This run uses the ASAP7 PDK with modified .lib files. The gates' delay, capacitance and power values were changed, so the results differ from those of the original ASAP7. The other PDK files (.lef, .gds, wire RC) are unchanged.

$ cat src/rtl/clz_share_ctrl.sv
// Shares one 64-bit count-leading-zeros datapath between two requesters.
// Round-robin arbitration feeds a single-entry result stage that is tagged with its owner.
module clz_share_ctrl #(
    parameter int XLEN = 64,
    parameter int CNTW = 7
) (
    input  logic            clk,
    input  logic            rst,

    input  logic            req0_valid,
    output logic            req0_ready,
    input  logic [1:0]      req0_op,
    input  logic [XLEN-1:0] req0_data,

    input  logic            req1_valid,
    output logic            req1_ready,
    input  logic [1:0]      req1_op,
    input  logic [XLEN-1:0] req1_data,

    output logic            resp0_valid,
    input  logic            resp0_ready,
    output logic            resp1_valid,
    input  logic            resp1_ready,
    output logic [CNTW-1:0] resp_cnt,

    output logic            cg_en
);

    // Handshake: a transfer happens in a cycle where valid and ready are both high.
    // req*_ready may depend combinationally on req*_valid and resp*_ready, so a
    // requester must never make its valid depend on its ready.

    typedef enum logic {
        S_IDLE = 1'b0,
        S_FULL = 1'b1
    } state_e;

    state_e          state_q,      state_d;
    logic            owner_q,      owner_d;
    logic            last_grant_q, last_grant_d;
    logic [CNTW-1:0] cnt_q,        cnt_d;

    logic            resp_fire;
    logic            slot_free;
    logic            grant;
    logic            accept;
    logic [1:0]      sel_op;
    logic [XLEN-1:0] sel_data;
    logic [XLEN-1:0] rev_data;
    logic [XLEN-1:0] operand;
    logic [XLEN-1:0] norm;
    logic [CNTW-1:0] lz;
    logic [CNTW-1:0] clz_cnt;

    always_comb begin
        resp_fire = (state_q == S_FULL) && (owner_q ? resp1_ready : resp0_ready);
        slot_free = (state_q == S_IDLE) || resp_fire;
    end

    // With both or neither requester valid, the one not granted last time is preferred.
    always_comb begin
        grant = ~last_grant_q;
        if (req0_valid && !req1_valid) begin
            grant = 1'b0;
        end else if (req1_valid && !req0_valid) begin
            grant = 1'b1;
        end
    end

    assign req0_ready = !rst && slot_free && !grant;
    assign req1_ready = !rst && slot_free && grant;
    assign accept     = grant ? (req1_valid && req1_ready) : (req0_valid && req0_ready);
    assign cg_en      = accept;

    // Data is zeroed unless its requester is valid, so junk on an idle bus never reaches the count.
    always_comb begin
        sel_op   = grant ? req1_op : req0_op;
        sel_data = '0;
        if (grant && req1_valid) begin
            sel_data = req1_data;
        end else if (!grant && req0_valid) begin
            sel_data = req0_data;
        end
    end

    // ctz becomes clz of the reversed word; 32-bit ops pad the low half with ones to cap the count at 32.
    always_comb begin
        for (int i = 0; i < XLEN; i++) begin
            rev_data[i] = sel_data[XLEN-1-i];
        end
        case (sel_op)
            2'b00:   operand = sel_data;
            2'b01:   operand = {sel_data[XLEN/2-1:0], {(XLEN/2){1'b1}}};
            2'b10:   operand = rev_data;
            default: operand = {rev_data[XLEN-1:XLEN/2], {(XLEN/2){1'b1}}};
        endcase
    end

    // Binary-search normalizer: each stage decides one count bit and shifts the zeros out.
    always_comb begin
        norm = operand;
        lz   = '0;
        if (norm[63:32] == 32'h0) begin
            lz[5] = 1'b1;
            norm  = norm << 32;
        end
        if (norm[63:48] == 16'h0) begin
            lz[4] = 1'b1;
            norm  = norm << 16;
        end
        if (norm[63:56] == 8'h0) begin
            lz[3] = 1'b1;
            norm  = norm << 8;
        end
        if (norm[63:60] == 4'h0) begin
            lz[2] = 1'b1;
            norm  = norm << 4;
        end
        if (norm[63:62] == 2'h0) begin
            lz[1] = 1'b1;
            norm  = norm << 2;
        end
        if (!norm[63]) begin
            lz[0] = 1'b1;
        end
        clz_cnt = (operand == '0) ? CNTW'(XLEN) : lz;
    end

    always_comb begin
        state_d      = state_q;
        owner_d      = owner_q;
        last_grant_d = last_grant_q;
        cnt_d        = cnt_q;
        if (accept) begin
            state_d      = S_FULL;
            owner_d      = grant;
            last_grant_d = grant;
            cnt_d        = clz_cnt;
        end else if (resp_fire) begin
            state_d = S_IDLE;
        end
    end

    always_ff @(posedge clk or posedge rst) begin
        if (rst) begin
            state_q      <= S_IDLE;
            owner_q      <= 1'b0;
            last_grant_q <= 1'b1;
            cnt_q        <= '0;
        end else begin
            state_q      <= state_d;
            owner_q      <= owner_d;
            last_grant_q <= last_grant_d;
            cnt_q        <= cnt_d;
        end
    end

    assign resp0_valid = (state_q == S_FULL) && !owner_q;
    assign resp1_valid = (state_q == S_FULL) && owner_q;
    assign resp_cnt    = cnt_q;

    a_resp_exclusive: assert property (@(posedge clk) disable iff (rst)
        !(resp0_valid && resp1_valid));

    a_resp0_hold: assert property (@(posedge clk) disable iff (rst)
        (resp0_valid && !resp0_ready) |=> (resp0_valid && $stable(resp_cnt)));

    a_resp1_hold: assert property (@(posedge clk) disable iff (rst)
        (resp1_valid && !resp1_ready) |=> (resp1_valid && $stable(resp_cnt)));

    a_no_ready_when_held: assert property (@(posedge clk) disable iff (rst)
        ((state_q == S_FULL) && !resp_fire) |-> !(req0_ready || req1_ready));

endmodule

$ cat config.mk
export PLATFORM = asap7
export DESIGN_NAME = clz_share_ctrl
export DESIGN_NICKNAME = d
export VERILOG_FILES = /design/src/rtl/clz_share_ctrl.sv
export SDC_FILE = /design/constraint.sdc
export NUM_CORES = 1
export LEC_CHECK = 0
export BUFFER_PORTS_ARGS = -buffer_cell BUFx2_ASAP7_75t_R
export CAP_MARGIN = 15
export CORE_MARGIN = 1
export CORE_UTILIZATION = 50
export CORNER = WC
export DETAILED_ROUTE_END_ITERATION = 10
export PLACE_DENSITY = 0.89
export SYNTH_ARGS = -nofsm -noshare
export SYNTH_HDL_FRONTEND = slang
export SYNTH_SLANG_ARGS = --single-unit
export TNS_END_PERCENT = 10
export WC_NLDM_LIB_FILES = /design/modified/asap7sc7p5t_AO_RVT_SS_nldm_211120.lib /design/modified/asap7sc7p5t_INVBUF_RVT_SS_nldm_220122.lib /design/modified/asap7sc7p5t_OA_RVT_SS_nldm_211120.lib /design/modified/asap7sc7p5t_SIMPLE_RVT_SS_nldm_211120.lib /design/modified/asap7sc7p5t_SEQ_RVT_SS_nldm_220123.lib
$ cat constraint.sdc
# times in ps, capacitances in fF
create_clock -name clk -period 1900 [get_ports clk]
set_input_delay 285 -clock clk [delete_from_list [all_inputs] [get_ports clk]]
set_output_delay 285 -clock clk [all_outputs]
set_load 3 [all_outputs]
$ cat asap7_excerpts/config.mk
# Some lines of asap7/config.mk
# The design's config.mk overrides what is set with ?=.
export DONT_USE_CELLS          = *x1p*_ASAP7* *xp*_ASAP7*
export DONT_USE_CELLS          += SDF* ICG*
export IO_PLACER_H             ?= M4
export IO_PLACER_V             ?= M5
export PLACE_DENSITY ?= 0.60
export MIN_ROUTING_LAYER       ?= M2
export MIN_CLK_ROUTING_LAYER   ?= M4
export MAX_ROUTING_LAYER       ?= M7
$ cat asap7_excerpts/tech.lef
# Some lines of asap7/lef/asap7_tech_1x_201209.lef
LAYER M1
  TYPE ROUTING ;
  DIRECTION VERTICAL ;
  PITCH 0.036 ;
  WIDTH 0.018 ;
END M1
LAYER M2
  TYPE ROUTING ;
  DIRECTION HORIZONTAL ;
  WIDTH 0.018 ;
  PITCH 0.045 0.036 ;
END M2
LAYER M3
  TYPE ROUTING ;
  DIRECTION VERTICAL ;
  PITCH 0.036 ;
  WIDTH 0.018 ;
END M3
LAYER M4
  TYPE ROUTING ;
  DIRECTION HORIZONTAL ;
  PITCH 0.048 ;
  WIDTH 0.024 ;
END M4
LAYER M5
  TYPE ROUTING ;
  DIRECTION VERTICAL ;
  PITCH 0.048 ;
  WIDTH 0.024 ;
END M5
LAYER M6
  TYPE ROUTING ;
  DIRECTION HORIZONTAL ;
  PITCH 0.064 ;
  WIDTH 0.032 ;
END M6
LAYER M7
  TYPE ROUTING ;
  DIRECTION VERTICAL ;
  PITCH 0.064 ;
  WIDTH 0.032 ;
  TYPE ROUTING ;
  DIRECTION VERTICAL ;
END M7
# Some lines of asap7/lef/asap7sc7p5t_28_R_1x_220121a.lef
SITE asap7sc7p5t
  CLASS CORE ;
  SIZE 0.054 BY 0.270 ;
END asap7sc7p5t
$ cat asap7_excerpts/setRC.tcl
# Some lines of asap7/setRC.tcl
# kohm/um and fF/um, for estimates until the routed wires are extracted.
set_layer_rc -layer M2 -resistance 4.62311E-02 -capacitance 1.84542E-01
set_layer_rc -layer M3 -resistance 3.63251E-02 -capacitance 1.53955E-01
set_layer_rc -layer M4 -resistance 2.03083E-02 -capacitance 1.89434E-01
set_layer_rc -layer M5 -resistance 1.93005E-02 -capacitance 1.71593E-01
set_layer_rc -layer M6 -resistance 1.18619E-02 -capacitance 1.76146E-01
set_layer_rc -layer M7 -resistance 1.25311E-02 -capacitance 1.47030E-01
set_wire_rc -signal -resistance 3.23151E-02 -capacitance 1.73323E-01
set_wire_rc -clock -resistance 5.13971E-02 -capacitance 1.44549E-01
$ cat asap7_excerpts/modified/cells.lib
/* Modified .lib (not the original ASAP7 values) */
/* An excerpt, not the whole library; the values are the modified ones that the flow read. It holds,
   for a selection of cell families, the type with the most total area after synthesis of the first
   run. Some cells of the worst setup path after layout of the first run are included. Some of that
   path's arcs have their delay table, with only the index points near the path's slews and loads.
   Of an arc's conditions, only those that set its delay on the path are kept. The other tables are
   samples, cut to their first index points. Units and nominal conditions, the same in each file,
   are given once. Other cells, attributes and tables are omitted. */
/* /design/modified/asap7sc7p5t_AO_RVT_SS_nldm_211120.lib (modified) */
library (asap7sc7p5t_AO_RVT_SS_nldm_211120) {
  delay_model : table_lookup;
  capacitive_load_unit (1,ff);
  leakage_power_unit : "1pW";
  time_unit : "1ps";
  voltage_unit : "1V";
  nom_voltage : 0.63;
  lu_table_template (delay_template_7x7_x1) {
    variable_1 : input_net_transition;
    variable_2 : total_output_net_capacitance;
  }
  power_lut_template (power_template_7x7_x1) {
    variable_1 : input_transition_time;
    variable_2 : total_output_net_capacitance;
  }
  cell (AO21x1_ASAP7_75t_R) {
    area : 0.08748;
    leakage_power () {
      value : 3015.63;
    }
    pin (Y) {
      direction : output;
      function : "(A1 * A2) + (B)";
      max_capacitance : 46.08;
      internal_power () {
        related_pin : "B";
        when : "(!A1 * !A2)";
        rise_power (power_template_7x7_x1) {
          index_1 ("5, 10");
          index_2 ("0.72, 1.44");
          values ( \
            "0.108989, 0.112564", \
            "0.105832, 0.109546" \
          );
        }
      }
    }
    pin (A1) {
      direction : input;
      capacitance : 0.581392;
      rise_capacitance : 0.581392;
      fall_capacitance : 0.572978;
    }
    pin (A2) {
      direction : input;
      capacitance : 0.596925;
      rise_capacitance : 0.596656;
      fall_capacitance : 0.596925;
    }
    pin (B) {
      direction : input;
      capacitance : 0.597929;
      rise_capacitance : 0.593635;
      fall_capacitance : 0.597929;
    }
  }
  cell (AOI21x1_ASAP7_75t_R) {
    area : 0.11664;
    pin (Y) {
      direction : output;
      function : "(!A1 * !B) + (!A2 * !B)";
      max_capacitance : 23.04;
      timing () {
        related_pin : "A2";
        timing_sense : negative_unate;
        timing_type : combinational;
        cell_fall (delay_template_7x7_x1) {
          index_1 ("40, 80");
          index_2 ("0.72, 1.44, 2.88");
          values ( \
            "18.0803, 21.8648, 28.7633", \
            "23.6882, 28.5448, 36.8332" \
          );
        }
      }
    }
    pin (A1) {
      direction : input;
      capacitance : 1.16328;
      rise_capacitance : 1.15352;
      fall_capacitance : 1.16328;
    }
    pin (A2) {
      direction : input;
      capacitance : 1.00045;
      rise_capacitance : 1.00045;
      fall_capacitance : 0.997906;
    }
    pin (B) {
      direction : input;
      capacitance : 1.20498;
      rise_capacitance : 1.20498;
      fall_capacitance : 1.20259;
    }
  }
}
/* /design/modified/asap7sc7p5t_INVBUF_RVT_SS_nldm_220122.lib (modified) */
library (asap7sc7p5t_INVBUF_RVT_SS_nldm_211120) {
  lu_table_template (delay_template_7x7_x1) {
    variable_1 : input_net_transition;
    variable_2 : total_output_net_capacitance;
  }
  power_lut_template (power_template_7x7_x1) {
    variable_1 : input_transition_time;
    variable_2 : total_output_net_capacitance;
  }
  cell (BUFx2_ASAP7_75t_R) {
    area : 0.0729;
    leakage_power () {
      value : 2357.38;
    }
    pin (Y) {
      direction : output;
      function : "A";
      max_capacitance : 92.16;
      timing () {
        related_pin : "A";
        timing_sense : positive_unate;
        timing_type : combinational;
        cell_rise (delay_template_7x7_x1) {
          index_1 ("5, 10, 20");
          index_2 ("23.04, 46.08, 92.16");
          values ( \
            "92.1658, 163.754, 306.796", \
            "93.9338, 165.55, 308.655", \
            "97.5151, 169.107, 312.153" \
          );
        }
      }
      internal_power () {
        related_pin : "A";
        rise_power (power_template_7x7_x1) {
          index_1 ("5, 10, 20");
          index_2 ("1.44, 2.88, 5.76");
          values ( \
            "0.156105, 0.163215, 0.168779", \
            "0.153947, 0.160819, 0.166442", \
            "0.149199, 0.155022, 0.160959" \
          );
        }
      }
    }
    pin (A) {
      direction : input;
      capacitance : 0.47611;
      rise_capacitance : 0.47611;
      fall_capacitance : 0.475992;
    }
  }
  cell (INVx1_ASAP7_75t_R) {
    area : 0.04374;
    leakage_power () {
      value : 940.52;
    }
    pin (Y) {
      direction : output;
      function : "!A";
      max_capacitance : 46.08;
    }
    pin (A) {
      direction : input;
      capacitance : 0.561403;
      rise_capacitance : 0.561403;
      fall_capacitance : 0.560769;
    }
  }
  cell (INVx2_ASAP7_75t_R) {
    area : 0.05832;
    pin (Y) {
      direction : output;
      function : "!A";
      max_capacitance : 92.16;
      timing () {
        related_pin : "A";
        timing_sense : negative_unate;
        timing_type : combinational;
        cell_fall (delay_template_7x7_x1) {
          index_1 ("80, 160, 320");
          index_2 ("2.88, 5.76, 11.52");
          values ( \
            "35.6032, 49.3694, 69.3599", \
            "48.2083, 67.5623, 95.9291", \
            "65.5597, 92.6047, 131.907" \
          );
        }
      }
    }
    pin (A) {
      direction : input;
      capacitance : 1.07608;
      rise_capacitance : 1.07608;
      fall_capacitance : 1.07442;
    }
  }
}
/* /design/modified/asap7sc7p5t_OA_RVT_SS_nldm_211120.lib (modified) */
library (asap7sc7p5t_OA_RVT_SS_nldm_211120) {
  lu_table_template (delay_template_7x7_x1) {
    variable_1 : input_net_transition;
    variable_2 : total_output_net_capacitance;
  }
  cell (OA31x2_ASAP7_75t_R) {
    area : 0.2187;
    leakage_power () {
      value : 4714.03;
    }
    pin (Y) {
      direction : output;
      function : "(A1 * B1) + (A2 * B1) + (A3 * B1)";
      max_capacitance : 92.16;
      timing () {
        related_pin : "A1";
        timing_sense : positive_unate;
        timing_type : combinational;
        cell_rise (delay_template_7x7_x1) {
          index_1 ("5, 10, 20");
          index_2 ("1.44, 2.88");
          values ( \
            "26.8996, 31.2072", \
            "27.8851, 32.206", \
            "29.976, 34.3037" \
          );
        }
      }
    }
    pin (A1) {
      direction : input;
      capacitance : 0.977168;
      rise_capacitance : 0.965327;
      fall_capacitance : 0.977168;
    }
    pin (A2) {
      direction : input;
      capacitance : 0.982237;
      rise_capacitance : 0.973139;
      fall_capacitance : 0.982237;
    }
    pin (A3) {
      direction : input;
      capacitance : 1.19487;
      rise_capacitance : 1.19487;
      fall_capacitance : 1.19113;
    }
    pin (B1) {
      direction : input;
      capacitance : 0.554728;
      rise_capacitance : 0.554728;
      fall_capacitance : 0.547944;
    }
  }
}
/* /design/modified/asap7sc7p5t_SIMPLE_RVT_SS_nldm_211120.lib (modified) */
library (asap7sc7p5t_SIMPLE_RVT_SS_nldm_211120) {
  lu_table_template (delay_template_7x7_x1) {
    variable_1 : input_net_transition;
    variable_2 : total_output_net_capacitance;
  }
  cell (AND3x1_ASAP7_75t_R) {
    area : 0.08748;
    leakage_power () {
      value : 1914.91;
    }
    pin (Y) {
      direction : output;
      function : "(A * B * C)";
      max_capacitance : 46.08;
    }
    pin (A) {
      direction : input;
      capacitance : 0.729728;
      rise_capacitance : 0.727571;
      fall_capacitance : 0.729728;
    }
    pin (B) {
      direction : input;
      capacitance : 0.679807;
      rise_capacitance : 0.679807;
      fall_capacitance : 0.667639;
    }
    pin (C) {
      direction : input;
      capacitance : 0.678756;
      rise_capacitance : 0.678756;
      fall_capacitance : 0.664237;
    }
  }
  cell (AND4x1_ASAP7_75t_R) {
    area : 0.10206;
    pin (Y) {
      direction : output;
      function : "(A * B * C * D)";
      max_capacitance : 46.08;
      timing () {
        related_pin : "D";
        timing_sense : positive_unate;
        timing_type : combinational;
        cell_rise (delay_template_7x7_x1) {
          index_1 ("40, 80");
          index_2 ("1.44, 2.88");
          values ( \
            "69.2182, 82.6877", \
            "76.1306, 89.8485" \
          );
        }
      }
    }
    pin (A) {
      direction : input;
      capacitance : 0.735571;
      rise_capacitance : 0.734696;
      fall_capacitance : 0.735571;
    }
    pin (B) {
      direction : input;
      capacitance : 0.679552;
      rise_capacitance : 0.679552;
      fall_capacitance : 0.667836;
    }
    pin (C) {
      direction : input;
      capacitance : 0.674721;
      rise_capacitance : 0.674721;
      fall_capacitance : 0.660967;
    }
    pin (D) {
      direction : input;
      capacitance : 0.70022;
      rise_capacitance : 0.70022;
      fall_capacitance : 0.684687;
    }
  }
  cell (MAJx2_ASAP7_75t_R) {
    area : 0.13122;
    leakage_power () {
      value : 3659.28;
    }
    pin (Y) {
      direction : output;
      function : "(A * B) + (A * C) + (B * C)";
      max_capacitance : 92.16;
      timing () {
        related_pin : "B";
        timing_sense : positive_unate;
        timing_type : combinational;
        when : "(A * !C)";
        cell_fall (delay_template_7x7_x1) {
          index_1 ("40, 80");
          index_2 ("1.44, 2.88");
          values ( \
            "59.8873, 66.0925", \
            "72.2931, 78.5504" \
          );
        }
      }
    }
    pin (A) {
      direction : input;
      capacitance : 0.566998;
      rise_capacitance : 0.566706;
      fall_capacitance : 0.566998;
    }
    pin (B) {
      direction : input;
      capacitance : 1.06715;
      rise_capacitance : 1.05859;
      fall_capacitance : 1.06715;
    }
    pin (C) {
      direction : input;
      capacitance : 0.900273;
      rise_capacitance : 0.900273;
      fall_capacitance : 0.898532;
    }
  }
  cell (NAND2x1_ASAP7_75t_R) {
    area : 0.08748;
    leakage_power () {
      value : 2019.4;
    }
    pin (Y) {
      direction : output;
      function : "(!A) + (!B)";
      max_capacitance : 46.08;
      timing () {
        related_pin : "A";
        timing_sense : negative_unate;
        timing_type : combinational;
        cell_fall (delay_template_7x7_x1) {
          index_1 ("20, 40");
          index_2 ("1.44, 2.88, 5.76");
          values ( \
            "22.0897, 29.8979, 45.3323", \
            "27.364, 36.2453, 51.972" \
          );
        }
      }
    }
    pin (A) {
      direction : input;
      capacitance : 1.05438;
      rise_capacitance : 1.05438;
      fall_capacitance : 1.01736;
    }
    pin (B) {
      direction : input;
      capacitance : 1.05387;
      rise_capacitance : 1.05376;
      fall_capacitance : 1.05387;
    }
  }
  cell (NOR2x1_ASAP7_75t_R) {
    area : 0.08748;
    leakage_power () {
      value : 1447.21;
    }
    pin (Y) {
      direction : output;
      function : "(!A * !B)";
      max_capacitance : 46.08;
    }
    pin (A) {
      direction : input;
      capacitance : 0.949607;
      rise_capacitance : 0.922223;
      fall_capacitance : 0.949607;
    }
    pin (B) {
      direction : input;
      capacitance : 0.965211;
      rise_capacitance : 0.965211;
      fall_capacitance : 0.96347;
    }
  }
  cell (NOR3x2_ASAP7_75t_R) {
    area : 0.2916;
    pin (Y) {
      direction : output;
      function : "(!A * !B * !C)";
      max_capacitance : 92.16;
      timing () {
        related_pin : "C";
        timing_sense : negative_unate;
        timing_type : combinational;
        cell_rise (delay_template_7x7_x1) {
          index_1 ("20, 40, 80");
          index_2 ("11.52, 23.04, 46.08");
          values ( \
            "52.0146, 87.0893, 157.208", \
            "56.0718, 91.2088, 161.342", \
            "63.1293, 98.3402, 168.559" \
          );
        }
      }
    }
    pin (A) {
      direction : input;
      capacitance : 2.52847;
      rise_capacitance : 2.52847;
      fall_capacitance : 2.52062;
    }
    pin (B) {
      direction : input;
      capacitance : 2.46116;
      rise_capacitance : 2.39472;
      fall_capacitance : 2.46116;
    }
    pin (C) {
      direction : input;
      capacitance : 2.26261;
      rise_capacitance : 2.17607;
      fall_capacitance : 2.26261;
    }
  }
  cell (OR2x2_ASAP7_75t_R) {
    area : 0.08748;
    pin (Y) {
      direction : output;
      function : "(A) + (B)";
      max_capacitance : 92.16;
      timing () {
        related_pin : "B";
        timing_sense : positive_unate;
        timing_type : combinational;
        cell_fall (delay_template_7x7_x1) {
          index_1 ("20, 40");
          index_2 ("1.44, 2.88, 5.76");
          values ( \
            "45.778, 51.9545, 62.1159", \
            "53.1427, 59.2703, 69.378" \
          );
        }
      }
    }
    pin (A) {
      direction : input;
      capacitance : 0.681169;
      rise_capacitance : 0.669086;
      fall_capacitance : 0.681169;
    }
    pin (B) {
      direction : input;
      capacitance : 0.701022;
      rise_capacitance : 0.701022;
      fall_capacitance : 0.699574;
    }
  }
  cell (OR3x1_ASAP7_75t_R) {
    area : 0.08748;
    leakage_power () {
      value : 1225.77;
    }
    pin (Y) {
      direction : output;
      function : "(A) + (B) + (C)";
      max_capacitance : 46.08;
    }
    pin (A) {
      direction : input;
      capacitance : 0.790818;
      rise_capacitance : 0.790818;
      fall_capacitance : 0.789752;
    }
    pin (B) {
      direction : input;
      capacitance : 0.7357;
      rise_capacitance : 0.726205;
      fall_capacitance : 0.7357;
    }
    pin (C) {
      direction : input;
      capacitance : 0.736451;
      rise_capacitance : 0.723586;
      fall_capacitance : 0.736451;
    }
  }
  cell (TIEHIx1_ASAP7_75t_R) {
    area : 0.04374;
    leakage_power () {
      value : 1.18495;
    }
    pin (H) {
      direction : output;
      function : "1";
    }
  }
}
/* /design/modified/asap7sc7p5t_SEQ_RVT_SS_nldm_220123.lib (modified) */
library (asap7sc7p5t_SEQ_RVT_SS_nldm_220123) {
  lu_table_template (delay_template_7x7) {
    variable_1 : input_net_transition;
    variable_2 : total_output_net_capacitance;
  }
  power_lut_template (passive_power_template_7x1) {
    variable_1 : input_transition_time;
  }
  cell (DFFASRHQNx1_ASAP7_75t_R) {
    area : 0.37908;
    leakage_power () {
      value : 3964.35;
    }
    pin (QN) {
      direction : output;
      function : "IQN";
      max_capacitance : 46.08;
      timing () {
        related_pin : "CLK";
        timing_sense : non_unate;
        timing_type : rising_edge;
        cell_rise (delay_template_7x7) {
          index_1 ("5, 10, 20");
          index_2 ("0.72, 1.44, 2.88");
          values ( \
            "52.7878, 58.4793, 67.9171", \
            "54.0772, 59.779, 69.214", \
            "56.68, 62.3873, 71.8235" \
          );
        }
      }
    }
    pin (CLK) {
      direction : input;
      capacitance : 0.611915;
      rise_capacitance : 0.611915;
      fall_capacitance : 0.611088;
      internal_power () {
        when : "(!D * !RESETN * !SETN * !QN)";
        rise_power (passive_power_template_7x1) {
          index_1 ("5, 10, 20");
          values ( \
            "0.365101, 0.362397, 0.358114" \
          );
        }
      }
    }
    pin (D) {
      direction : input;
      capacitance : 0.744214;
      rise_capacitance : 0.744214;
      fall_capacitance : 0.735587;
    }
    pin (RESETN) {
      direction : input;
      capacitance : 0.992675;
      rise_capacitance : 0.992675;
      fall_capacitance : 0.988503;
    }
    pin (SETN) {
      direction : input;
      capacitance : 1.44724;
      rise_capacitance : 1.44724;
      fall_capacitance : 1.44652;
    }
    ff (IQN,IQNN) {
      clear : "!SETN";
      clocked_on : "CLK";
      next_state : "!D";
      preset : "!RESETN";
    }
  }
}
(results with the modified .lib)
The excerpt's cells in the synthesized netlist of the first run --
Cells by type:
- AO21x1 | count 65, total area 5.686 sq um
- DFFASRHQNx1 | count 10, total area 3.791 sq um
- BUFx2 | count 41, total area 2.989 sq um
- OR3x1 | count 32, total area 2.799 sq um
- OR2x2 | count 31, total area 2.712 sq um
- OA31x2 | count 10, total area 2.187 sq um
- NOR2x1 | count 20, total area 1.750 sq um
- NAND2x1 | count 19, total area 1.662 sq um
- AND3x1 | count 15, total area 1.312 sq um
- INVx1 | count 22, total area 0.962 sq um
- AOI21x1 | count 6, total area 0.700 sq um
- AND4x1 | count 3, total area 0.306 sq um
- NOR3x2 | count 1, total area 0.292 sq um
- MAJx2 | count 2, total area 0.262 sq um
- INVx2 | count 1, total area 0.058 sq um
- TIEHIx1 | count 1, total area 0.044 sq um
- types not in the excerpt (26) | count 207, total area 28.970 sq um
- all cells | count 486, total area 56.483 sq um

Cell delays on the worst setup path of the routed design of the first run --
Extracted parasitics: loads include the wires, and delays are computed at the effective capacitance, not at the whole load.
Start of the path: path kind in2reg, arrival at the input port 285.0 ps
Arc by arc:
- BUFx2 | arc A -> Y, transitions rise -> rise, input wire delay 0.1 ps, input slew 0.2 ps, load capacitance 34.43 fF, cell delay 122.0 ps
- INVx2 | arc A -> Y, transitions rise -> fall, input wire delay 3.6 ps, input slew 258.6 ps, load capacitance 3.51 fF, cell delay 64.0 ps
- MAJx2 | arc B -> Y, transitions fall -> fall, input wire delay 0.2 ps, input slew 78.1 ps, load capacitance 2.68 fF, cell delay 77.0 ps
- OR2x2 | arc B -> Y, transitions fall -> fall, input wire delay 0.2 ps, input slew 30.4 ps, load capacitance 2.68 fF, cell delay 54.8 ps
- BUFx3 | arc A -> Y, transitions fall -> fall, input wire delay 0.1 ps, input slew 28.3 ps, load capacitance 39.59 fF, cell delay 79.1 ps
- AND2x4 | arc A -> Y, transitions fall -> fall, input wire delay 26.3 ps, input slew 172.0 ps, load capacitance 33.50 fF, cell delay 134.3 ps
- NAND2x1 | arc A -> Y, transitions fall -> rise, input wire delay 4.9 ps, input slew 124.9 ps, load capacitance 1.92 fF, cell delay 70.5 ps
- AND5x1 | arc B -> Y, transitions rise -> rise, input wire delay 0.0 ps, input slew 78.2 ps, load capacitance 1.14 fF, cell delay 90.0 ps
- NAND2x1 | arc A -> Y, transitions rise -> fall, input wire delay 0.1 ps, input slew 38.6 ps, load capacitance 4.61 fF, cell delay 44.8 ps
- NOR3x2 | arc C -> Y, transitions fall -> rise, input wire delay 0.9 ps, input slew 64.4 ps, load capacitance 20.37 fF, cell delay 85.1 ps
- AOI211x1 | arc A2 -> Y, transitions rise -> fall, input wire delay 3.7 ps, input slew 159.1 ps, load capacitance 0.65 fF, cell delay 55.8 ps
- BUFx3 | arc A -> Y, transitions fall -> fall, input wire delay 0.1 ps, input slew 56.9 ps, load capacitance 16.29 fF, cell delay 65.3 ps
- AO221x1 | arc B1 -> Y, transitions fall -> fall, input wire delay 1.7 ps, input slew 64.0 ps, load capacitance 1.69 fF, cell delay 60.9 ps
- AOI21x1 | arc B -> Y, transitions fall -> rise, input wire delay 0.3 ps, input slew 29.2 ps, load capacitance 2.81 fF, cell delay 34.7 ps
- AND4x1 | arc D -> Y, transitions rise -> rise, input wire delay 0.3 ps, input slew 55.6 ps, load capacitance 1.70 fF, cell delay 74.3 ps
- AOI21x1 | arc A2 -> Y, transitions rise -> fall, input wire delay 0.2 ps, input slew 45.6 ps, load capacitance 1.28 fF, cell delay 21.9 ps
- AO32x1 | arc A2 -> Y, transitions fall -> fall, input wire delay 0.1 ps, input slew 24.3 ps, load capacitance 1.04 fF, cell delay 47.6 ps
End of the path: arrival time 1510.1 ps, required time 1950.3 ps, slack 440.2 ps

(results with the modified .lib)
==> out/qor.txt, run 1 <==
share of layout cells above drive strength 1 - 43.85%
die height - 12.63 µm
residual DRC count - 0
synth warn - 1
Diodes inserted - 0
Fillers - 562
largest family of logic cells by synthesized area - compound AO/OA/AOI/OAI gates
drt initial violations - 245
I/O pin count - 150
total CTS buffers - 3
M2 usage - 24.34%
Pwr per Cell Area - 2013 nW/µm²
Switch Pwr - 59.73 µW
simple-gate share of the synthesized area - 26.79%
Rows - 39
vias - 5986
CP Class - in2reg
commonest non-fill, non-tap cell in the layout - BUFx2
first-pass GRT wire length - 2615 µm
switching share of total power - 44.54%
outcome - completed
Layout Nets - 742
Total Power - 134.1 µW
Starting Density - 50.68%
Worst-Margin Slew - 271.8 ps
Peak Freq - 685.0 MHz
Most Used Layer, Global Route - M3
peak supply drop - 1452 µV
Placer Congestion - 0.7073
CP delay by family, top - simple AND/OR/NAND/NOR gates
Detailed Routing Iterations Pass 1 - 6
relative slew slack - 15.07%
cts hold-fix bufs - 0
post-synthesis adder-cell area fraction - 0.4646%
Worst-Skew Late Latency - 57 ps
post-synthesis sequential area ratio - 6.711%
Placed Instances - 677
Setup TNS - 0 ps
clock sink count - 10
Synth async-reset ratio - 100.0%
synthesized area - 56.48 µm²
GR Layer Usage M3 - 25.37%
postcts setup bufs - 0
MaxCap Viol Count - 0
commonest register cell after synthesis - DFFASRHQNx1
largest net degree at the start of global routing - 71
Pint - 73.44 µW
WL per Instance - 2.512 µm
post-synthesis compound-gate area fraction - 55.99%
Pleak - 923.8 nW
final core occ - 59.79%
Remaining Overflow, GRT - 0
WP data arrival - 1510 ps
clk slew on worst S/H paths - 30 ps
hold crit path type - reg2reg
Worst setup SP type - input port
Worst Skew - 2.989 ps
root buf cell - BUFx2
Seq cells post-synth - 10
Synth cell types - 42
crit-path max cell delay - 134 ps
vias in the first global route - 5514
fin cells - 680
WHS - 65.54 ps
M4 Usage GRT - 4.070%
final hold viol count - 0
Seq pwr share - 10.0%
clock share of power - 2.4%
DIE AREA - 159.5 µm²
CP bufs+invs - 4
WP data required - 1950 ps
fin crit share - 76.83%
worst path cell trace - BUFx2, INVx2, MAJx2, OR2x2, BUFx3, AND2x4, NAND2x1, AND5x1, NAND2x1, NOR3x2, AOI211x1, BUFx3, AO221x1, AOI21x1, AND4x1, AOI21x1, AO32x1
number of port buffers - 149
synthesized instance count - 486
Core Area - 111.5 µm²
syn_area_per_cell - 0.1162 µm²
HPWL Detailed - 1367 µm
area grow syn2layout - 17.97%
CTS resizes - 0
leading cell types in the layout, fill and taps excluded - BUFx2 (152), AO21x1 (65), AO32x1 (47)
DRT antenna net count - 0
Worst Setup End Kind - flop
CP max FO - 50
RSZ-0062 raised after global routing - false
H-tree depth - 1
Die W - 12.63 µm
critical path's slowest cell - AND2x4
xor/xnor share of the synthesized area - 0%
vias per cell - 8.803
CTS tree - built
Clock Tree Buf Depth - 2
Final Max Tran Viols - 0
GRT Util Overall - 12.29%
total wire length - 1708 µm
min Tclk post-route - 1460 ps
Finish-stage setup viols - 0
combinational power share - 87.6%
## sequential cells by signal, summed over array words and instances, names as in the netlist
name and count:
owner_q 1, state_q 1, last_grant_q 1, resp_cnt 7
## power by group through the flow
stage          sequential [mW]  combinational (mW)  clock, mW
2_1_floorplan           0.0133               0.103          0
3_3_place_gp            0.0134               0.114          0
3_5_place_dp            0.0135               0.116          0
4_1_cts                 0.0134               0.116    0.00324
5_1_grt                 0.0135               0.121    0.00344
6_report                0.0134               0.118    0.00324
## stage by stage
stage,worst slack (ps),cell area [µm²]
5_1_grt,427.2,66.63
4_1_cts,479.7,66.63
2_1_floorplan,739.5,56.88
3_5_place_dp,420.1,66.41
6_report,440.2,66.63
3_3_place_gp,454.9,66.41
## final cells by class
class / count / area (µm²) / area share [%]
tap: 78 / 2.274 / 3.414
clock buffer: 3 / 0.2187 / 0.3282
sequential: 10 / 3.791 / 5.689
inverter: 24 / 1.094 / 1.641
timing repair buffer: 159 / 11.80 / 17.70
multi-input combinational: 396 / 47.02 / 70.57
tie: 10 / 0.4374 / 0.6565
## worst register-to-register path: stages (launching register included)
cell         delay, ps
DFFASRHQNx1         92
INVx1               34
MAJx2               66
OR2x2               94
BUFx3               94
AND3x1              70
AO31x2              36
OR5x1               89
OR5x2              130
NOR3x2              86
AOI211x1            60
BUFx3               65
AO221x1             63
AOI21x1             35
AND4x1              75
AOI21x1             22
AO32x1              48
## Yosys cell counts (14+ instances only)
cell type  count  area [µm²]
AOI221x1      14       2.858
INVx1         22      0.9623
AO32x1        47       5.482
AO221x1       30       4.374
NOR2x1        20       1.750
AO31x2        19       4.432
OR3x1         32       2.799
OR2x2         31       2.712
BUFx2         41       2.989
AO21x1        65       5.686
NAND2x1       19       1.662
AND3x1        15       1.312
## per-layer routing
metal  up-vias  wire, µm
M7           -         0
M6           0         0
M5           0       137
M4         157       253
M3         655       850
M2        2992       467
M1        2182         -
## worst paths after layout
kind / start / endpoint / slack [ps] / cells after the start
min: resp_cnt[6] / resp_cnt[6] / 66 / 1
max in group asynchronous: rst / last_grant_q / 1536 / 2
min in group asynchronous: rst / resp_cnt[4] / 292 / 2
max: req0_valid / resp_cnt[1] / 440 / 17
max reg2reg: last_grant_q / resp_cnt[1] / 737 / 16
min reg2reg: resp_cnt[6] / resp_cnt[6] / 66 / 1
## logic make-up after synthesis
| logic type | Yosys count |
|---|---|
| fa+ha+maj | 2 |
| compound gates | 238 |
| simple gates | 156 |
| other cells | 1 |
| buf+inv | 79 |
| flops | 10 |
Power figures use the tool's default switching activity.
==> inputs of run 2 (changes only) <==
Clock period 1900 ps to 1400 ps, I/O delays scaled along.
(results with the modified .lib)
==> run 2 against run 1 <==
Compared with the run above: worst setup slack worse by 260 ps; sequential power is 34% higher; clock skew is 1.1 ps higher; global-route usage is 0.58 points higher; non-clock buffer count is 7 higher; largest cell class unchanged.
==> out/qor.txt, run 2 (synthesis results as in run 1) <==
RSZ-0062 raised after global routing - false
Starting Density - 50.68% (unchanged)
M3 WL - 897 µm (+5.5%)
Worst Setup End Kind - flop
final hold viol count - 0 (unchanged)
Diodes inserted - 0 (unchanged)
CP Capture Point - resp_cnt[1]
commonest non-fill, non-tap cell in the layout - BUFx2
reg2reg end - resp_cnt[1]
R2R depth - 16 (unchanged)
Worst-Margin Slew - 197.4 ps (-74.43 ps)
vias per cell - 8.843 (+0.45%)
Core Area - 111.5 µm² (unchanged)
clk slew on worst S/H paths - 31 ps (about the same)
drt initial violations - 285 (+16%)
number of port buffers - 149 (unchanged)
r2r startpoint - last_grant_q
Multi-input gate area - 47.02 µm² (unchanged)
CP Class - in2reg
M2 WL - 498 µm (+6.6%)
Die W - 12.63 µm (unchanged)
vias - 6075 (+1.5%)
relative slew slack - 38.33% (+23 points)
GRT Util Overall - 12.87% (+0.58 points)
Final Max Tran Viols - 0 (unchanged)
Detailed Routing Iterations Pass 1 - 4 (-2)
max reg flops - 7 (unchanged)
area grow syn2layout - 19.05%
DRT antenna net count - 0 (unchanged)
WL per Instance - 2.588 µm (+3.0%)
Clock Tree Buf Depth - 2 (unchanged)
Fillers - 590 (+5.0%)
reg2reg setup slack - 260 ps (-477 ps)
largest net degree at the start of global routing - 53 (-25%)
Critical Path Start - req1_valid
Peak Freq - 818.0 MHz
CTS resizes - 0 (unchanged)
WHS - 64.27 ps (-1.266 ps)
Pwr per Cell Area - 2719 nW/µm² (+35%)
CP max FO - 29 (-42%)
Worst-Skew Late Latency - 56 ps (about the same)
share of layout cells above drive strength 1 - 44.50% (+0.65 points)
Rows - 39 (unchanged)
CTS tree - built
Placer Congestion - 0.6975 (-1.4%)
root buf cell - BUFx2
Setup TNS - 0 ps (unchanged)
Worst Skew - 4.083 ps (+1.094 ps)
M4 wire len - 241 µm (-4.7%)
vias in the first global route - 5602 (+1.6%)
peak supply drop - 1991 µV (+37%)
I/O pin count - 150 (unchanged)
cts hold-fix bufs - 0 (unchanged)
HPWL Detailed - 1464 µm (+7.1%)
residual DRC count - 0 (unchanged)
Layout Nets - 749 (+0.94%)
Pleak - 939.4 nW (+1.7%)
hold crit path type - reg2reg
MaxCap Viol Count - 0 (unchanged)
clock sink count - 10 (unchanged)
outcome - completed
Remaining Overflow, GRT - 0 (unchanged)
total wire length - 1778 µm (+4.1%)
total CTS buffers - 3 (unchanged)
Finish-stage setup viols - 0 (unchanged)
H-tree depth - 1 (unchanged)
die height - 12.63 µm (unchanged)
WP data required - 1433 ps (-517 ps)
register area - 3.791 µm² (unchanged)
Total Power - 182.8 µW (+36%)
leading cell types in the layout, fill and taps excluded - BUFx2 (152), AO21x1 (65), AO32x1 (47)
DIE AREA - 159.5 µm² (unchanged)
cell count of the worst hold path - 1 (unchanged)
fin crit share - 87.32%
WP data arrival - 1256 ps (-254 ps)
postcts setup bufs - 0 (unchanged)
first-pass GRT wire length - 2743 µm (+4.9%)
min Tclk post-route - 1223 ps
Worst setup SP type - input port
run 2: layer usage:
metal  global-route usage, %  vias to the layer above  part of all wire (%)
M7                         0                        -                     0
M6                         0                        0                     0
M5                     5.708                        0                   7.9
M4                     2.985                      157                    14
M3                     27.27                      645                    50
M2                     26.44                     3077                    28
M1                         -                     2196                     -
run 2: power breakdown:
group / total (mW) / switching [mW] / internal (mW)
sequential: 0.0180 / 0.00212 / 0.0159
clock: 0.00435 / 0.00238 / 0.00196
combinational: 0.160 / 0.0779 / 0.0817
total: 0.183 / 0.0824 / 0.0995
run 2: cell type report:
| class | instances | share of cell area (%) |
|---|---|---|
| multi-input combinational | 396 | 69.93 |
| timing repair buffer | 166 | 18.45 |
| sequential | 10 | 5.637 |
| tap | 78 | 3.382 |
| inverter | 24 | 1.626 |
| tie | 10 | 0.6505 |
| clock buffer | 3 | 0.3252 |
run 2: critical path, cell delays in order:
cell and delay, ps:
BUFx2 43, INVx3 22, MAJx2 64, OR2x2 103
BUFx3 89, AND3x1 57, AO31x2 35, OR5x1 92
OR5x2 129, NOR3x2 25, BUFx3 69, AND2x2 99
AO221x1 63, AOI21x1 25, AND4x1 53, AOI21x1 24
AO32x1 39
run 2: how the worst min path moves through the flow:
stage,slack [ps],to,startpoint
6_report,64,resp_cnt[6],resp_cnt[6]
3_3_place_gp,65,resp_cnt[6],resp_cnt[6]
3_5_place_dp,66,resp_cnt[6],resp_cnt[6]
2_1_floorplan,62,resp_cnt[6],resp_cnt[6]
5_1_grt,67,resp_cnt[6],resp_cnt[6]
4_1_cts,65,resp_cnt[6],resp_cnt[6]
run 2: per-stage QoR:
stage / instances / cell area, µm² / utilization [%] / setup WS [ps]
finish: 687 / 67.24 / 60.33 / 177.5
global route: 687 / 67.24 / 60.33 / 163.3
CTS: 687 / 67.24 / 60.33 / 196.5
detailed placement: 684 / 67.02 / 60.14 / 137.2
global placement: 684 / 67.02 / 60.14 / 166.4
floorplan: 495 / 56.88 / - / 314.5
==> inputs of run 3 (changes only) <==
Settings changed: ABC_AREA set to 1, PLACE_DENSITY 0.89 to 0.87.
(results with the modified .lib)
==> run 3 against run 2 <==
Compared with the run above: sequential share of layout area shrank 0.58 points; power fell by 12%; design area grew 12%; routed wire length decreased by 14%; worst setup slack improved by 29 ps; sequential cell count is the same; largest power group unchanged.
==> out/qor.txt, run 3 <==
Synth async-reset ratio - 100.0% (unchanged)
vias per cell - 6.708 (-24%)
WP data arrival - 1239 ps (-16 ps)
drt initial violations - 149 (-48%)
fin crit share - 85.28% (-2.0 points)
Remaining Overflow, GRT - 0 (unchanged)
Worst Setup End Kind - flop
worst hold start - resp_cnt[1]
residual DRC count - 0 (unchanged)
Rows - 41 (+5.1%)
crit-path most repeated cell - OAI21x1
Core Area - 123.7 µm² (+11%)
commonest register cell after synthesis - DFFASRHQNx1
M3 WL - 726 µm (-19%)
GRT Util Overall - 10.62% (-2.2 points)
post-synth top area share - 18.83% (+8.8 points)
R2R depth - 29 (+13)
leading cell types in the layout, fill and taps excluded - INVx1 (203), BUFx2 (149), OAI21x1 (102)
combinational power share - 85.7% (-2.1 points)
Diodes inserted - 0 (unchanged)
cts hold-fix bufs - 0 (unchanged)
share of layout cells above drive strength 1 - 31.08% (-13 points)
postcts setup bufs - 0 (unchanged)
I/O pin count - 150 (unchanged)
Die W - 13.24 µm (+4.8%)
critical path's slowest cell - OAI21x1
synthesized instance count - 652 (+34%)
synth warn - 1 (unchanged)
hold crit path type - reg2reg
HPWL Detailed - 1354 µm (-7.5%)
Starting Density - 51.05% (+0.37 points)
r2r startpoint - last_grant_q
largest net degree at the start of global routing - 66 (+25%)
top cells by area, synth - OAI21x1 (19%), INVx1 (14%), NOR2x1 (10%)
WP data required - 1446 ps (+12 ps)
number of port buffers - 149 (unchanged)
Cell Area, Placed - 74.68 µm² (+11%)
Total Power - 160.9 µW (-12%)
Worst setup SP type - input port
Detailed Routing Iterations Pass 1 - 4 (unchanged)
Pwr per Cell Area - 2145 nW/µm² (-21%)
RSZ-0062 raised after global routing - false
Seq cells post-synth - 10 (unchanged)
first-pass GRT wire length - 2514 µm (-8.3%)
Finish-stage setup viols - 0 (unchanged)
min Tclk post-route - 1194 ps (-28.68 ps)
clk slew on worst S/H paths - 24 ps (-7 ps)
cell taking the most area after synthesis - OAI21x1
root buf cell - BUFx4
Pint - 77.95 µW (-22%)
Placer Congestion - 0.6628 (-5.0%)
commonest non-fill, non-tap cell in the layout - INVx1
Hold Path End - resp_cnt[1]
relative slew slack - 13.88% (-24 points)
peak supply drop - 1674 µV (-16%)
reg2reg setup slack - 297 ps (+36 ps)
Worst-Margin Slew - 275.6 ps (+78.24 ps)
WL per Instance - 1.772 µm (-32%)
DRT antenna net count - 0 (unchanged)
clock sink count - 10 (unchanged)
final hold viol count - 0 (unchanged)
clock share of power - 3.7% (+1.3 points)
Setup TNS - 0 ps (unchanged)
post-synthesis sequential area ratio - 6.000% (-0.71 points)
DIE AREA - 175.3 µm² (+9.9%)
Worst Skew - 2.111 ps (-1.972 ps)
total CTS buffers - 3 (unchanged)
Pleak - 1116 nW (+19%)
Synth cell types - 27 (-36%)
syn_area_per_cell - 0.09689 µm² (-17%)
Clock Tree Buf Depth - 2 (unchanged)
Seq pwr share - 10.5% (+0.6 points)
final instance area - 74.98 µm² (+12%)
Final Max Tran Viols - 0 (unchanged)
vias in the first global route - 5469 (-2.4%)
max reg flops - 7 (unchanged)
crit-path max cell delay - 74 ps (-55 ps)
Layout Nets - 925 (+23%)
Switch Pwr - 81.80 µW (-0.69%)
cell count of the worst hold path - 1 (unchanged)
H-tree depth - 1 (unchanged)
die height - 13.24 µm (+4.8%)
total wire length - 1536 µm (-14%)
M4 wire len - 173 µm (-28%)
CP Class - in2reg
M2 WL - 537 µm (+7.8%)
Peak Freq - 837.6 MHz (+2.4%)
top post-synthesis cells by count - INVx1 (204), OAI21x1 (102), NOR2x1 (74), OA22x2 (35), AO22x1 (33)
synthesized area - 63.18 µm² (+12%)
outcome - completed
CP max FO - 32 (+10%)
MaxCap Viol Count - 0 (unchanged)
area grow syn2layout - 18.69%
CTS resizes - 0 (unchanged)
Worst-Skew Late Latency - 66 ps (+10 ps)
vias - 5816 (-4.3%)
switching share of total power - 50.85% (+5.8 points)
count leader, synth - INVx1
CTS tree - built
final core occ - 60.60% (+0.26 points)
reg2reg end - resp_cnt[1]
==> run 3: logic make-up after synthesis <==
logic type | Yosys count | synth area share, %
AO/OA/AOI/OAI | 237 | 47.20
flip-flops | 10 | 6.000
AND/OR/NAND/NOR | 155 | 25.99
buffers and inverters | 249 | 20.75
other | 1 | 0.06924
==> run 3: area by class of cell <==
cell class	count	area (µm²)
Multi-Input combinational cell	392	46.23
Tie cell	10	0.4374
Sequential cell	10	3.791
Fill cell	638	48.76
Tap cell	82	2.391
Inverter	208	9.185
Clock buffer	3	0.3062
Timing Repair Buffer	162	12.64
==> run 3: how the worst max path moves through the flow <==
| stage | startpoint | to | slack [ps] | depth (start not counted) |
|---|---|---|---|---|
| floorplan | req0_valid | resp_cnt[0] | 324 | 33 |
| global placement | req0_valid | resp_cnt[0] | 169 | 31 |
| detailed placement | req0_valid | resp_cnt[0] | 148 | 31 |
| CTS | req0_valid | resp_cnt[0] | 217 | 31 |
| global route | req0_valid | resp_cnt[0] | 167 | 31 |
| finish | req0_valid | resp_cnt[0] | 206 | 31 |
==> run 3: power by group through the flow <==
| stage | Sequential [mW] | Combinational (mW) | Clock, mW |
|---|---|---|---|
| final | 0.0169 | 0.138 | 0.00601 |
| after global routing | 0.0170 | 0.143 | 0.00632 |
| after CTS | 0.0170 | 0.137 | 0.00612 |
| after detailed placement | 0.0172 | 0.137 | 0 |
| after global placement | 0.0171 | 0.136 | 0 |
| after floorplan | 0.0170 | 0.120 | 0 |
==> run 3: routing by layer <==
layer  part of all wire, %  track usage (%)  vias up
M3                      47            21.01      412
M5                     6.4            3.706        2
M7                       0                0        -
M1                       -                -     2360
M4                      11            2.946      102
M6                       0                0        0
M2                      35            24.15     2940
==> run 3: metrics by stage <==
step	cells	hold slack (ps)	worst slack (ps)
floorplan	661	54.80	324.4
CTS	867	59.22	216.8
detailed placement	864	59.36	148.3
finish	867	58.39	206.1
global route	867	61.77	167.0
global placement	864	57.23	168.5
==> run 3: critical path: cells and delay by family <==
family          cells  cell delay [ps]
simple gates       16              523
compound gates     10              278
buf+inv             5              199
